[config.mk]
export PLATFORM = asap7
export DESIGN_NAME = bcd_serial_adder
export DESIGN_NICKNAME = d
export VERILOG_FILES = /design/src/rtl/bcd_pkg.sv /design/src/rtl/bcd_digit_add.sv /design/src/rtl/bcd_serial_adder.sv
export SDC_FILE = /design/constraint.sdc
export NUM_CORES = 1
export LEC_CHECK = 0
export BUFFER_PORTS_ARGS = -buffer_cell BUFx2_ASAP7_75t_R
export CAP_MARGIN = 15
export CORE_MARGIN = 1
export CORE_UTILIZATION = 57
export CORNER = BC
export CTS_CLUSTER_DIAMETER = 20
export DETAILED_ROUTE_END_ITERATION = 10
export HOLD_SLACK_MARGIN = 6.0
export PLACE_DENSITY = 0.82
export RECOVER_POWER = 25
export SLEW_MARGIN = 20
export SYNTH_ARGS = -nofsm -noshare
export SYNTH_HDL_FRONTEND = slang
export SYNTH_SLANG_ARGS = --single-unit
[constraint.sdc]
# times in ps, capacitances in fF
create_clock -name clk -period 480 [get_ports clk]
set_input_delay 24 -clock clk [delete_from_list [all_inputs] [get_ports clk]]
set_output_delay 24 -clock clk [all_outputs]
set_load 3 [all_outputs]
[src/rtl/bcd_pkg.sv]
// Shared definitions for the serial packed-BCD adder.
// Digit limits, the digit type and the control-state encoding.
package bcd_pkg;

  localparam logic [3:0] BCD_MAX  = 4'd9;
  localparam logic [3:0] BCD_CORR = 4'd6;

  typedef logic [3:0] bcd_digit_t;

  typedef enum logic [1:0] {
    IDLE,
    ADD,
    DONE
  } state_e;

endpackage

[src/rtl/bcd_digit_add.sv]
// Combinational single-digit decimal adder with +6 correction.
// Ports: ad, bd, c in; digit, carry_out, invalid (ad or bd > 9) out.
module bcd_digit_add
  import bcd_pkg::*;
(
  input  bcd_digit_t ad,
  input  bcd_digit_t bd,
  input  logic       c,
  output bcd_digit_t digit,
  output logic       carry_out,
  output logic       invalid
);

  logic [4:0] t;

  assign t         = {1'b0, ad} + {1'b0, bd} + {4'b0, c};
  assign carry_out = t > {1'b0, BCD_MAX};
  // (t + 6)[3:0] equals t[3:0] + 6 in 4-bit arithmetic
  assign digit     = carry_out ? (t[3:0] + BCD_CORR) : t[3:0];
  assign invalid   = (ad > BCD_MAX) | (bd > BCD_MAX);

endmodule

[src/rtl/bcd_serial_adder.sv]
// Multi-digit packed-BCD adder, one digit per clock, LSD first.
// Ports: clk, rst_n, in_valid/in_ready + a, b, cin; out_valid/out_ready + sum, cout, err.
module bcd_serial_adder
  import bcd_pkg::*;
#(
  parameter int DIGITS = 4,
  localparam int IDXW = (DIGITS > 1) ? $clog2(DIGITS) : 1
) (
  input  logic                clk,
  input  logic                rst_n,
  input  logic                in_valid,
  output logic                in_ready,
  input  logic [4*DIGITS-1:0] a,
  input  logic [4*DIGITS-1:0] b,
  input  logic                cin,
  output logic                out_valid,
  input  logic                out_ready,
  output logic [4*DIGITS-1:0] sum,
  output logic                cout,
  output logic                err
);

  localparam logic [IDXW-1:0] LAST = IDXW'(DIGITS - 1);

  state_e              state_q;
  logic [4*DIGITS-1:0] a_q;
  logic [4*DIGITS-1:0] b_q;
  logic [4*DIGITS-1:0] sum_q;
  logic [IDXW-1:0]     idx_q;
  logic                carry_q;
  logic                cout_q;
  logic                err_q;

  bcd_digit_t ad_s;
  bcd_digit_t bd_s;
  bcd_digit_t dig_s;
  logic       co_s;
  logic       inv_s;

  always_comb begin
    ad_s = '0;
    bd_s = '0;
    for (int i = 0; i < DIGITS; i++) begin
      if (idx_q == IDXW'(i)) begin
        ad_s = a_q[4*i +: 4];
        bd_s = b_q[4*i +: 4];
      end
    end
  end

  bcd_digit_add u_dig (
    .ad        (ad_s),
    .bd        (bd_s),
    .c         (carry_q),
    .digit     (dig_s),
    .carry_out (co_s),
    .invalid   (inv_s)
  );

  always_ff @(posedge clk) begin
    if (!rst_n) begin
      state_q <= IDLE;
      a_q     <= '0;
      b_q     <= '0;
      sum_q   <= '0;
      idx_q   <= '0;
      carry_q <= 1'b0;
      cout_q  <= 1'b0;
      err_q   <= 1'b0;
    end else begin
      unique case (state_q)
        IDLE: begin
          if (in_valid) begin
            a_q     <= a;
            b_q     <= b;
            carry_q <= cin;
            idx_q   <= '0;
            err_q   <= 1'b0;
            state_q <= ADD;
          end
        end
        ADD: begin
          for (int i = 0; i < DIGITS; i++) begin
            if (idx_q == IDXW'(i)) sum_q[4*i +: 4] <= dig_s;
          end
          carry_q <= co_s;
          err_q   <= err_q | inv_s;
          if (idx_q == LAST) begin
            cout_q  <= co_s;
            state_q <= DONE;
          end else begin
            idx_q <= idx_q + 1'b1;
          end
        end
        DONE: begin
          if (out_ready) state_q <= IDLE;
        end
        default: state_q <= IDLE;
      endcase
    end
  end

  assign in_ready  = (state_q == IDLE);
  assign out_valid = (state_q == DONE);
  assign sum       = sum_q;
  assign cout      = cout_q;
  assign err       = err_q;

endmodule
==> reports/metrics.csv, run 1 <==
stage,metric,value,unit
yosys,top cell type's share of synthesized area,37.4,%
sta,top achievable clock speed,2480,MHz
pwr,Static Leakage,31.1,nW
global_route,global-route wire length before repair,1270,µm
yosys,count of yosys warnings during synthesis,1,
yosys,fraction of synthesized cell area in xor and xnor cells,0,%
floorplan,die area,114,µm²
clock_tree,buffer type at the clock tree root,BUFx2_ASAP7_75t_R,
critical_path,maximum fanout along the worst path,21,
detailed_routing,routed length on M2,282,µm
sta,setup repair after global routing missed its margin,false,
critical_path,crit path max-delay cell type,DFFHQNx1_ASAP7_75t_R,
cells_and_area,diode insertion count for antenna repair,0,
cells_and_area,Non-Filler Instances,453,
critical_path,"Cell Chain, Critical Path","BUFx3, NAND2x1, OA211x2, NOR2x1, MAJx2, MAJx2, FAx1, AND2x2, AND3x1, OA31x2, OR3x1, AO21x1",
sta,count of final setup violators,0,
critical_path,Most Frequent Cell on Critical Path,MAJx2_ASAP7_75t_R,
sta,setup skew after layout,4.75,ps
detailed_routing,post-detailed-routing wire length,756,µm
detailed_routing,first-pass iteration count of the detailed router,4,
cells_and_area,"most common cell after layout, fill and taps aside",BUFx2_ASAP7_75t_R,
placed_design,setup slack at placement,83.0,ps
yosys,cell type contributing the most total cell area after synthesis,DFFHQNx1_ASAP7_75t_R,
clock_tree,# H-tree levels,2,
detailed_routing,count of unresolved DRC violations after routing,0,
critical_path,slowest cell delay on critical path,83,ps
floorplan,effective utilization at floorplan,59.4,%
critical_path,kind of end point of the critical path,flip-flop,
pwr,Power Dens Cells,8140,nW/µm²
min_path,Tightest Hold Check Type,in -> reg,
placed_design,number of buffers added on ports,56,
cells_and_area,final-stage net count,430,
yosys,largest family of logic cells by synthesized area,compound AO/OA/AOI/OAI gates,
sta,number of hold-slack violations in the final timing report,0,
cells_and_area,ratio of cells with drive above 1 in the final layout,46.5,%
clock_tree,CTS Buffer Depth,2,
run_status,run status,"finished, final reports clean",
floorplan,area of the core,72.3,µm²
cells_and_area,multi-input logic area,23.1,µm²
yosys,adder-cell share of the synthesized area,2.04,%
detailed_routing,starting DRC count in detailed routing,114,
yosys,summed instance area of the synthesized netlist,42.9,µm²
detailed_routing,M4 routed wirelength,59,µm
yosys,Mean Syn Cell Area,0.131,µm²
sta,sum of negative setup slack,0,ps
global_route,number of global-route vias before repair,2964,
pwr,worst IR drop on VDD,0.00194,V
critical_path,critical path data required time,522,ps
clock_tree,latest clock arrival within the worst-skew pair,43,ps
sta,min setup slack post-route,77.6,ps
global_route,global-route congestion overflow total,0,
detailed_routing,Via-to-Cell Ratio,6.76,
detailed_routing,number of antenna-violating nets in the routed design,0,
floorplan,# IOs,57,
cells_and_area,share of the core filled with cells,68.1,%
floorplan,die boundary height,10.7,µm
cells_and_area,layout overhead on the synthesized area,14.7,%
yosys,Synth Register Bits,55,
sta,Period minus WS final,402,ps
yosys,fraction of the mapped netlist area in compound gates,29.5,%
floorplan,horizontal extent of the die,10.7,µm
cells_and_area,"commonest non-fill, non-tap cells in the layout","BUFx2_ASAP7_75t_R (84), DFFHQNx1_ASAP7_75t_R (55), OA211x2_ASAP7_75t_R (50)",
critical_path,cell class contributing the biggest share of worst-path delay,adder cells,
detailed_routing,vias post-DR,3062,
yosys,"Seq/Total Area, Yosys",37.4,%
placed_design,placer's final routability congestion estimate,0.549,
yosys,number of nets produced by synthesis,368,
yosys,number of standard cells after synthesis,328,
yosys,simple logic cell fraction of the synthesized area,22.4,%
critical_path,arrival time of the worst setup path,445,ps
global_route,gr usage total,8.39,%
cells_and_area,sequential standard cell area,16.0,µm²
sta,headroom to the max-slew limit,60.0,%
floorplan,row cnt,31,
clock_tree,CTS tree,done,
sta,Final period util,83.8,%
global_route,pin count of the biggest net entering global routing,48,
detailed_routing,wire length per cell,1.67,µm
placed_design,number of instances in the placed design,424,
clock_tree,sink count of the clock tree,55,
placed_design,DP Wirelength,570,µm
yosys,top post-synthesis cells by area,"DFFHQNx1_ASAP7_75t_R (37%), OA211x2_ASAP7_75t_R (14%), NAND2x1_ASAP7_75t_R (7.7%)",
clock_tree,number of CTS-inserted buffers,5,
clock_tree,"CTS clk-pin slew, worst paths",34,ps
critical_path,number of buffer and inverter instances along the worst setup path,1,
run,max-cap check violation count,0,
yosys,count of distinct cell types in the synthesized netlist,33,
critical_path,category of the critical setup timing path,reg -> reg,
cells_and_area,number of filler instances in the final layout,396,
sta,pin slew with the least headroom to its limit,128,ps
sta,count of pins over their slew limit,0,
detailed_routing,total M3 wirelength after detailed routing,376,µm
critical_path,startpoint types,flip-flop,
[cells by family (layout without fill, tap and decap cells)]
logic type                 after synthesis  in the layout
and+or+nand+nor                        104            104
AOI/OAI and AO/OA                      101            101
buffers and inverters                   63            126
DFF                                     55             55
adders and majority gates                5              5
[cell usage after synthesis, drive strengths merged]
| cell type | instances |
|---|---|
| AND2 | 10 |
| AND3 | 11 |
| AND4 | 2 |
| AND5 | 1 |
| AO21 | 15 |
| AO211 | 2 |
| AO31 | 1 |
| AOI21 | 11 |
| BUF | 24 |
| DFFHQN | 55 |
| FA | 3 |
| INV | 39 |
| MAJ | 2 |
| NAND2 | 40 |
| NAND3 | 1 |
| NOR2 | 12 |
| NOR3 | 2 |
| OA21 | 7 |
| OA211 | 50 |
| OA22 | 1 |
| OA31 | 10 |
| OAI21 | 4 |
| OR2 | 6 |
| OR3 | 18 |
| OR5 | 1 |
[tightest hold or removal path, cell delays in order]
cell and delay, ps:
BUFx2_ASAP7_75t_R 10, BUFx2_ASAP7_75t_R 12, OR3x1_ASAP7_75t_R 12, AOI21x1_ASAP7_75t_R 7
[where the power goes]
part | switching [mW] | leakage (nW) | internal (mW)
Combinational | 0.0625 | 21.7 | 0.0563
Clock | 0.0520 | 0.533 | 0.0338
Sequential | 0.00830 | 8.91 | 0.188
[per-stage QoR]
step	hold slack (ps)	power, mW	instance area, µm²
2_1_floorplan	31.8	0.302	42.9
3_3_place_gp	43.7	0.316	47.0
3_5_place_dp	44.1	0.317	47.0
4_1_cts	8.62	0.401	49.3
5_1_grt	8.31	0.411	49.3
6_report	8.96	0.401	49.3
[sequential cells by signal (all words and copies together), names as in the netlist]
register  cells
a_q          16
sum          16
err           1
cout          1
b_q          16
state_q       2
carry_q       1
idx_q         2
[routing by layer]
layer / global-route usage, % / vias to the layer above / part of all wire [%]
M7: 0 / - / 0
M6: 0 / 0 / 0
M5: 2.85 / 0 / 4.9
M4: 2.60 / 36 / 7.8
M3: 17.6 / 154 / 50
M2: 17.7 / 1625 / 37
M1: - / 1247 / -
[worst paths after layout]
check                 start    endpoint  slack (ps)  cells past startpoint
hold / removal    out_ready  state_q[1]           9                      4
hold reg to reg         err         err          51                      2
setup / recovery   idx_q[1]      sum[5]          78                     12
setup reg to reg   idx_q[1]      sum[5]          78                     12
[final cells by class]
class	instances	share of cell area, %
tap	62	3.67
timing repair buffer	79	11.8
clock buffer	8	1.51
sequential	55	32.6
multi-input combinational	210	47.0
inverter	39	3.55
[what timing repair did]
item	in CTS	in global routing
hold buffers	21	0
endpoints found under the hold margin	21	0
resized for setup	0	0
setup buffers	0	0
setup endpoints to repair	0	0
Note: power is estimated with default switching activity, not from simulation.
==> run 2: changes to the inputs <==
- CORE_UTILIZATION: 57 -> 51
- PLACE_DENSITY: 0.82 -> 0.78
- clock period: 480 -> 345 ps (I/O delays scaled with it)
==> run 2 against run 1 <==
Global-route usage down 0.40 points. Die area up 9.5%. Highest routed layer unchanged. Largest power group unchanged. Setup slack worse by 64 ps. Sequential share of layout area down 1.7 points. Via count up 3.5%. Fmax up 21%. Final cell count up 7.9%. Power up 44%. Routed wire length up 5.0%. Non-clock buffer count up 32.
==> reports/metrics.csv, run 2 (synthesized netlist as in run 1, its figures left out) <==
stage,metric,value,unit
detailed_routing,first-pass iteration count of the detailed router,3,
detailed_routing,count of unresolved DRC violations after routing,0,
detailed_routing,vias post-DR,3168,
placed_design,setup slack at placement,14.5,ps
sta,setup repair after global routing missed its margin,false,
clock_tree,number of CTS-inserted buffers,5,
critical_path,category of the critical setup timing path,reg -> reg,
clock_tree,"CTS clk-pin slew, worst paths",37,ps
detailed_routing,starting DRC count in detailed routing,110,
critical_path,cell depth of the worst flop-to-flop path,13,
clock_tree,CTS Buffer Depth,2,
sta,headroom to the max-slew limit,58.1,%
critical_path,crit path max-delay cell type,DFFHQNx1_ASAP7_75t_R,
global_route,global-route wire length before repair,1330,µm
clock_tree,latest clock arrival within the worst-skew pair,44,ps
sta,count of final setup violators,0,
global_route,global-route congestion overflow total,0,
cells_and_area,layout overhead on the synthesized area,21.2,%
sta,Final period util,96.1,%
sta,sum of negative setup slack,0,ps
sta,setup skew after layout,5.16,ps
sta,top achievable clock speed,3020,MHz
detailed_routing,wire length per cell,1.62,µm
clock_tree,sink count of the clock tree,55,
placed_design,number of buffers added on ports,56,
floorplan,effective utilization at floorplan,52.8,%
critical_path,number of buffer and inverter instances along the worst setup path,1,
floorplan,horizontal extent of the die,11.2,µm
cells_and_area,"commonest non-fill, non-tap cells in the layout","BUFx2_ASAP7_75t_R (103), DFFHQNx1_ASAP7_75t_R (55), OA211x2_ASAP7_75t_R (50)",
pwr,sequential share of power,47.3,%
cells_and_area,final-stage net count,462,
clock_tree,# H-tree levels,2,
sta,Period minus WS final,332,ps
clock_tree,CTS tree,done,
sta,pin slew with the least headroom to its limit,134,ps
global_route,pin count of the biggest net entering global routing,48,
sta,number of hold-slack violations in the final timing report,0,
cells_and_area,sequential standard cell area,16.0,µm²
clock_tree,number of setup buffers added after CTS,0,
global_route,number of global-route vias before repair,3111,
run,max-cap check violation count,0,
critical_path,startpoint types,flip-flop,
clock_tree,cells resized by post-CTS repair,0,
min_path,cell depth of the worst min-delay path,3,
pwr,switching power share of the total,30.7,%
run_status,run status,"finished, final reports clean",
pwr,Power Dens Cells,11100,nW/µm²
placed_design,placer's final routability congestion estimate,0.561,
sta,worst hold-check slack,9.06,ps
critical_path,"Cell Chain, Critical Path","BUFx6f, NAND2x2, OA211x2, AO21x1, FAx1, MAJx2, MAJx2, FAx1, AND2x2, AND3x1, OA31x2, OR3x1, AO21x1",
cells_and_area,share of the core filled with cells,64.0,%
pwr,worst IR drop on VDD,0.00306,V
sta,min setup slack post-route,13.5,ps
cells_and_area,"most common cell after layout, fill and taps aside",BUFx2_ASAP7_75t_R,
global_route,gr usage total,7.98,%
cells_and_area,multi-input logic area,23.2,µm²
floorplan,die area,125,µm²
critical_path,arrival time of the worst setup path,366,ps
critical_path,slowest cell delay on critical path,48,ps
detailed_routing,number of antenna-violating nets in the routed design,0,
critical_path,cell class contributing the biggest share of worst-path delay,adder cells,
floorplan,die boundary height,11.2,µm
placed_design,DP Wirelength,583,µm
pwr,Static Leakage,33.4,nW
min_path,Tightest Hold Check Type,in -> reg,
floorplan,row cnt,33,
critical_path,maximum fanout along the worst path,10,
pwr,cell internal pwr,0.400,mW
floorplan,area of the core,81.3,µm²
cells_and_area,number of filler instances in the final layout,432,
cells_and_area,ratio of cells with drive above 1 in the final layout,50.8,%
detailed_routing,post-detailed-routing wire length,794,µm
cells_and_area,diode insertion count for antenna repair,0,
critical_path,kind of end point of the critical path,flip-flop,
floorplan,# IOs,57,
clock_tree,buffer type at the clock tree root,BUFx2_ASAP7_75t_R,
critical_path,Worst path depth,13,
detailed_routing,Via-to-Cell Ratio,6.48,
pwr,Net Switching,0.177,mW
critical_path,critical path data required time,379,ps
pwr,part of the total power dissipated in combinational logic,31.2,%
pwr,part of the power in the clock network,21.5,%
sta,count of pins over their slew limit,0,
==> run 2: cell types whose count changed in the layout (fill, tap and decap cells not counted) <==
cell / previous run / this run
BUFx2_ASAP7_75t_R: 84 / 103
BUFx3_ASAP7_75t_R: 2 / 12
BUFx4f_ASAP7_75t_R: 0 / 1
BUFx6f_ASAP7_75t_R: 0 / 1
INVx3_ASAP7_75t_R: 1 / 2
NAND2x1_ASAP7_75t_R: 38 / 37
NAND2x2_ASAP7_75t_R: 2 / 3
==> run 2: worst paths after layout <==
check / slack [ps] / end / from
max: 13 / sum[9] / idx_q[1]
min: 9 / a_q[9] / a[9]
max reg2reg: 13 / sum[9] / idx_q[1]
min reg2reg: 51 / err / err
==> run 2: through the flow <==
step	area (µm²)	cells	total power, mW
6_report	52.0	489	0.577
3_3_place_gp	48.2	439	0.449
5_1_grt	52.0	489	0.593
3_5_place_dp	48.2	439	0.451
4_1_cts	52.0	489	0.578
2_1_floorplan	43.4	328	0.421
==> run 2: power groups by stage <==
stage	registers (mW)	logic (mW)	clock network (mW)
global placement	0.282	0.168	0
CTS	0.273	0.180	0.125
global route	0.274	0.188	0.132
floorplan	0.280	0.141	0
finish	0.273	0.180	0.124
detailed placement	0.282	0.169	0
==> run 2: layout make-up <==
| type | instances | share of cell area [%] |
|---|---|---|
| multi-input cells | 210 | 44.6 |
| flip-flops and latches | 55 | 30.8 |
| repair buffers | 111 | 16.0 |
| well taps | 66 | 3.70 |
| inverters | 39 | 3.36 |
| clock buffers | 7 | 1.37 |
| clock inverters | 1 | 0.140 |
==> run 2: per-layer routing <==
metal  track usage, %  wire (µm)
M2               16.1        298
M4               2.69         56
M5               2.60         35
M6                  0          0
M3               17.3        404
M7                  0          0
==> run 2: tightest hold or removal path: cells and delay by family <==
kind	cells	cell delay, ps
AO/OA/AOI/OAI	1	16
buffers and inverters	1	10
AND/OR/NAND/NOR	1	9
==> run 2: timing repair <==
action                                  4_1_cts  5_1_grt
hold buffers                                 42        0
endpoints found under the hold margin        21        0
endpoints found under the setup margin        0        0
==> run 3: changes to the inputs <==
- CORE_MARGIN: 1 -> 2.5
- PLACE_DENSITY: 0.78 -> 0.79
==> run 3 against run 2 <==
Non-clock buffer count shrank 1. First-iteration DRC count grew 12%. Critical path depth is the same. Via count shrank 1.4%. Fmax grew 0.42%. Worst hold slack lost 0.34 ps. Clock power is essentially flat. Clock skew shrank 1.2 ps. Flip-flop and latch count is the same. Critical path type unchanged.
==> reports/metrics.csv, run 3 (synthesized netlist as in run 1, its figures left out) <==
stage,metric,value,unit
critical_path,crit path max-delay cell type,DFFHQNx1_ASAP7_75t_R,
critical_path,arrival time of the worst setup path,366,ps
cells_and_area,"commonest non-fill, non-tap cells in the layout","BUFx2_ASAP7_75t_R (103), DFFHQNx1_ASAP7_75t_R (55), OA211x2_ASAP7_75t_R (50)",
clock_tree,buffer type at the clock tree root,BUFx2_ASAP7_75t_R,
cells_and_area,layout overhead on the synthesized area,21.1,%
critical_path,number of buffer and inverter instances along the worst setup path,1,
global_route,pin count of the biggest net entering global routing,48,
floorplan,die boundary height,14.2,µm
critical_path,"reg-to-reg slack, setup",15,ps
global_route,number of global-route vias before repair,3019,
detailed_routing,number of antenna-violating nets in the routed design,0,
critical_path,category of the critical setup timing path,reg -> reg,
critical_path,kind of end point of the critical path,flip-flop,
placed_design,number of buffers added on ports,56,
detailed_routing,count of unresolved DRC violations after routing,0,
placed_design,cell area after placement,48.1,µm²
detailed_routing,Via-to-Cell Ratio,6.40,
sta,count of final setup violators,0,
clock_tree,number of CTS-inserted buffers,5,
critical_path,worst reg2reg endpoint,sum[13],
sta,setup repair after global routing missed its margin,false,
critical_path,slowest cell delay on critical path,47,ps
detailed_routing,first-pass iteration count of the detailed router,2,
cells_and_area,ratio of cells with drive above 1 in the final layout,50.7,%
clock_tree,CTS tree,done,
pwr,Static Leakage,33.4,nW
sta,pin slew with the least headroom to its limit,129,ps
global_route,global-route congestion overflow total,0,
clock_tree,latest clock arrival within the worst-skew pair,44,ps
min_path,WHS Endpoint,a_q[11],
clock_tree,cells resized by post-CTS repair,0,
sta,setup skew after layout,3.98,ps
global_route,global-route wire length before repair,1410,µm
min_path,Tightest Hold Check Type,in -> reg,
sta,top achievable clock speed,3030,MHz
min_path,hold path startpoint,a[11],
sta,headroom to the max-slew limit,59.8,%
floorplan,# IOs,57,
floorplan,die area,201,µm²
clock_tree,CTS Buffer Depth,2,
critical_path,cell class contributing the biggest share of worst-path delay,adder cells,
placed_design,placer's final routability congestion estimate,0.542,
pwr,Power Dens Cells,11100,nW/µm²
cells_and_area,"most common cell after layout, fill and taps aside",BUFx2_ASAP7_75t_R,
critical_path,critical path data required time,381,ps
critical_path,startpoint types,flip-flop,
detailed_routing,vias post-DR,3125,
floorplan,effective utilization at floorplan,52.8,%
detailed_routing,post-detailed-routing wire length,865,µm
sta,worst hold-check slack,8.73,ps
cells_and_area,final-stage net count,461,
cells_and_area,diode insertion count for antenna repair,0,
detailed_routing,starting DRC count in detailed routing,123,
cells_and_area,share of the core filled with cells,63.9,%
clock_tree,"CTS clk-pin slew, worst paths",35,ps
sta,Period minus WS final,330,ps
run,max-cap check violation count,0,
critical_path,cell depth of the worst flop-to-flop path,13,
placed_design,DP Wirelength,667,µm
cells_and_area,area of all placed cells without fillers,52.0,µm²
pwr,post-layout power,0.579,mW
pwr,worst IR drop on VDD,0.00316,V
floorplan,row cnt,33,
sta,number of hold-slack violations in the final timing report,0,
min_path,cell depth of the worst min-delay path,3,
critical_path,maximum fanout along the worst path,11,
critical_path,"Cell Chain, Critical Path","BUFx6f, NAND2x2, OA211x2, AO21x1, FAx1, MAJx2, MAJx2, FAx1, AND2x2, AND3x1, OA31x2, OR3x1, AO21x1",
clock_tree,# H-tree levels,2,
clock_tree,sink count of the clock tree,55,
run_status,run status,"finished, final reports clean",
critical_path,startpoint of the worst-slack reg-to-reg timing path,idx_q[1],
global_route,gr usage total,5.30,%
sta,Final period util,95.7,%
floorplan,horizontal extent of the die,14.2,µm
detailed_routing,wire length per cell,1.77,µm
cells_and_area,number of filler instances in the final layout,434,
floorplan,area of the core,81.3,µm²
sta,count of pins over their slew limit,0,
==> run 3: worst min-delay path, stage by stage <==
cell and delay [ps]:
BUFx2_ASAP7_75t_R 10, OR3x1_ASAP7_75t_R 9, OA211x2_ASAP7_75t_R 16
==> run 3: metrics by stage <==
step	std cells	TNS (ps)	worst slack (ps)
after floorplan	328	-107	-20.9
after global placement	438	0	18.4
after detailed placement	438	0	13.4
after CTS	488	0	13.8
after global routing	488	0	1.44
final	488	0	14.9
==> run 3: worst max-delay path by stage <==
stage          cells after the start  slack [ps]  startpoint      end
6_report                          13          15    idx_q[1]  sum[13]
5_1_grt                           13           1    idx_q[1]   sum[1]
4_1_cts                           13          14    idx_q[1]  sum[13]
3_5_place_dp                      13          13    idx_q[1]  sum[13]
3_3_place_gp                      13          18    idx_q[1]   sum[5]
2_1_floorplan                     15         -21    idx_q[1]  sum[13]
==> run 3: area by class of cell <==
class                   instances  area, µm²  area share (%)
repair buffers                110       8.31            16.0
well taps                      66       1.92            3.70
clock inverters                 1     0.0729           0.140
flip-flops and latches         55       16.0            30.8
inverters                      39       1.75            3.37
multi-input cells             210       23.2            44.6
clock buffers                   7      0.714            1.37
==> run 3: what timing repair did <==
item | CTS | global route
endpoints found under the hold margin | 21 | 0
hold buffers | 42 | 0
setup buffers | 0 | 0
==> run 3: power by group <==
group,switching [mW],leakage [nW],internal [mW]
clock network,0.0773,0.582,0.0485
registers,0.0114,8.91,0.261
logic,0.0905,24.0,0.0894
==> run 3: routing by layer <==
layer	GRT usage (%)	vias up	wire, µm
M2	10.5	1669	325
M6	0	0	0
M7	0	-	0
M3	11.3	110	439
M4	2.12	37	58
M5	1.63	0	42
M1	-	1309	-
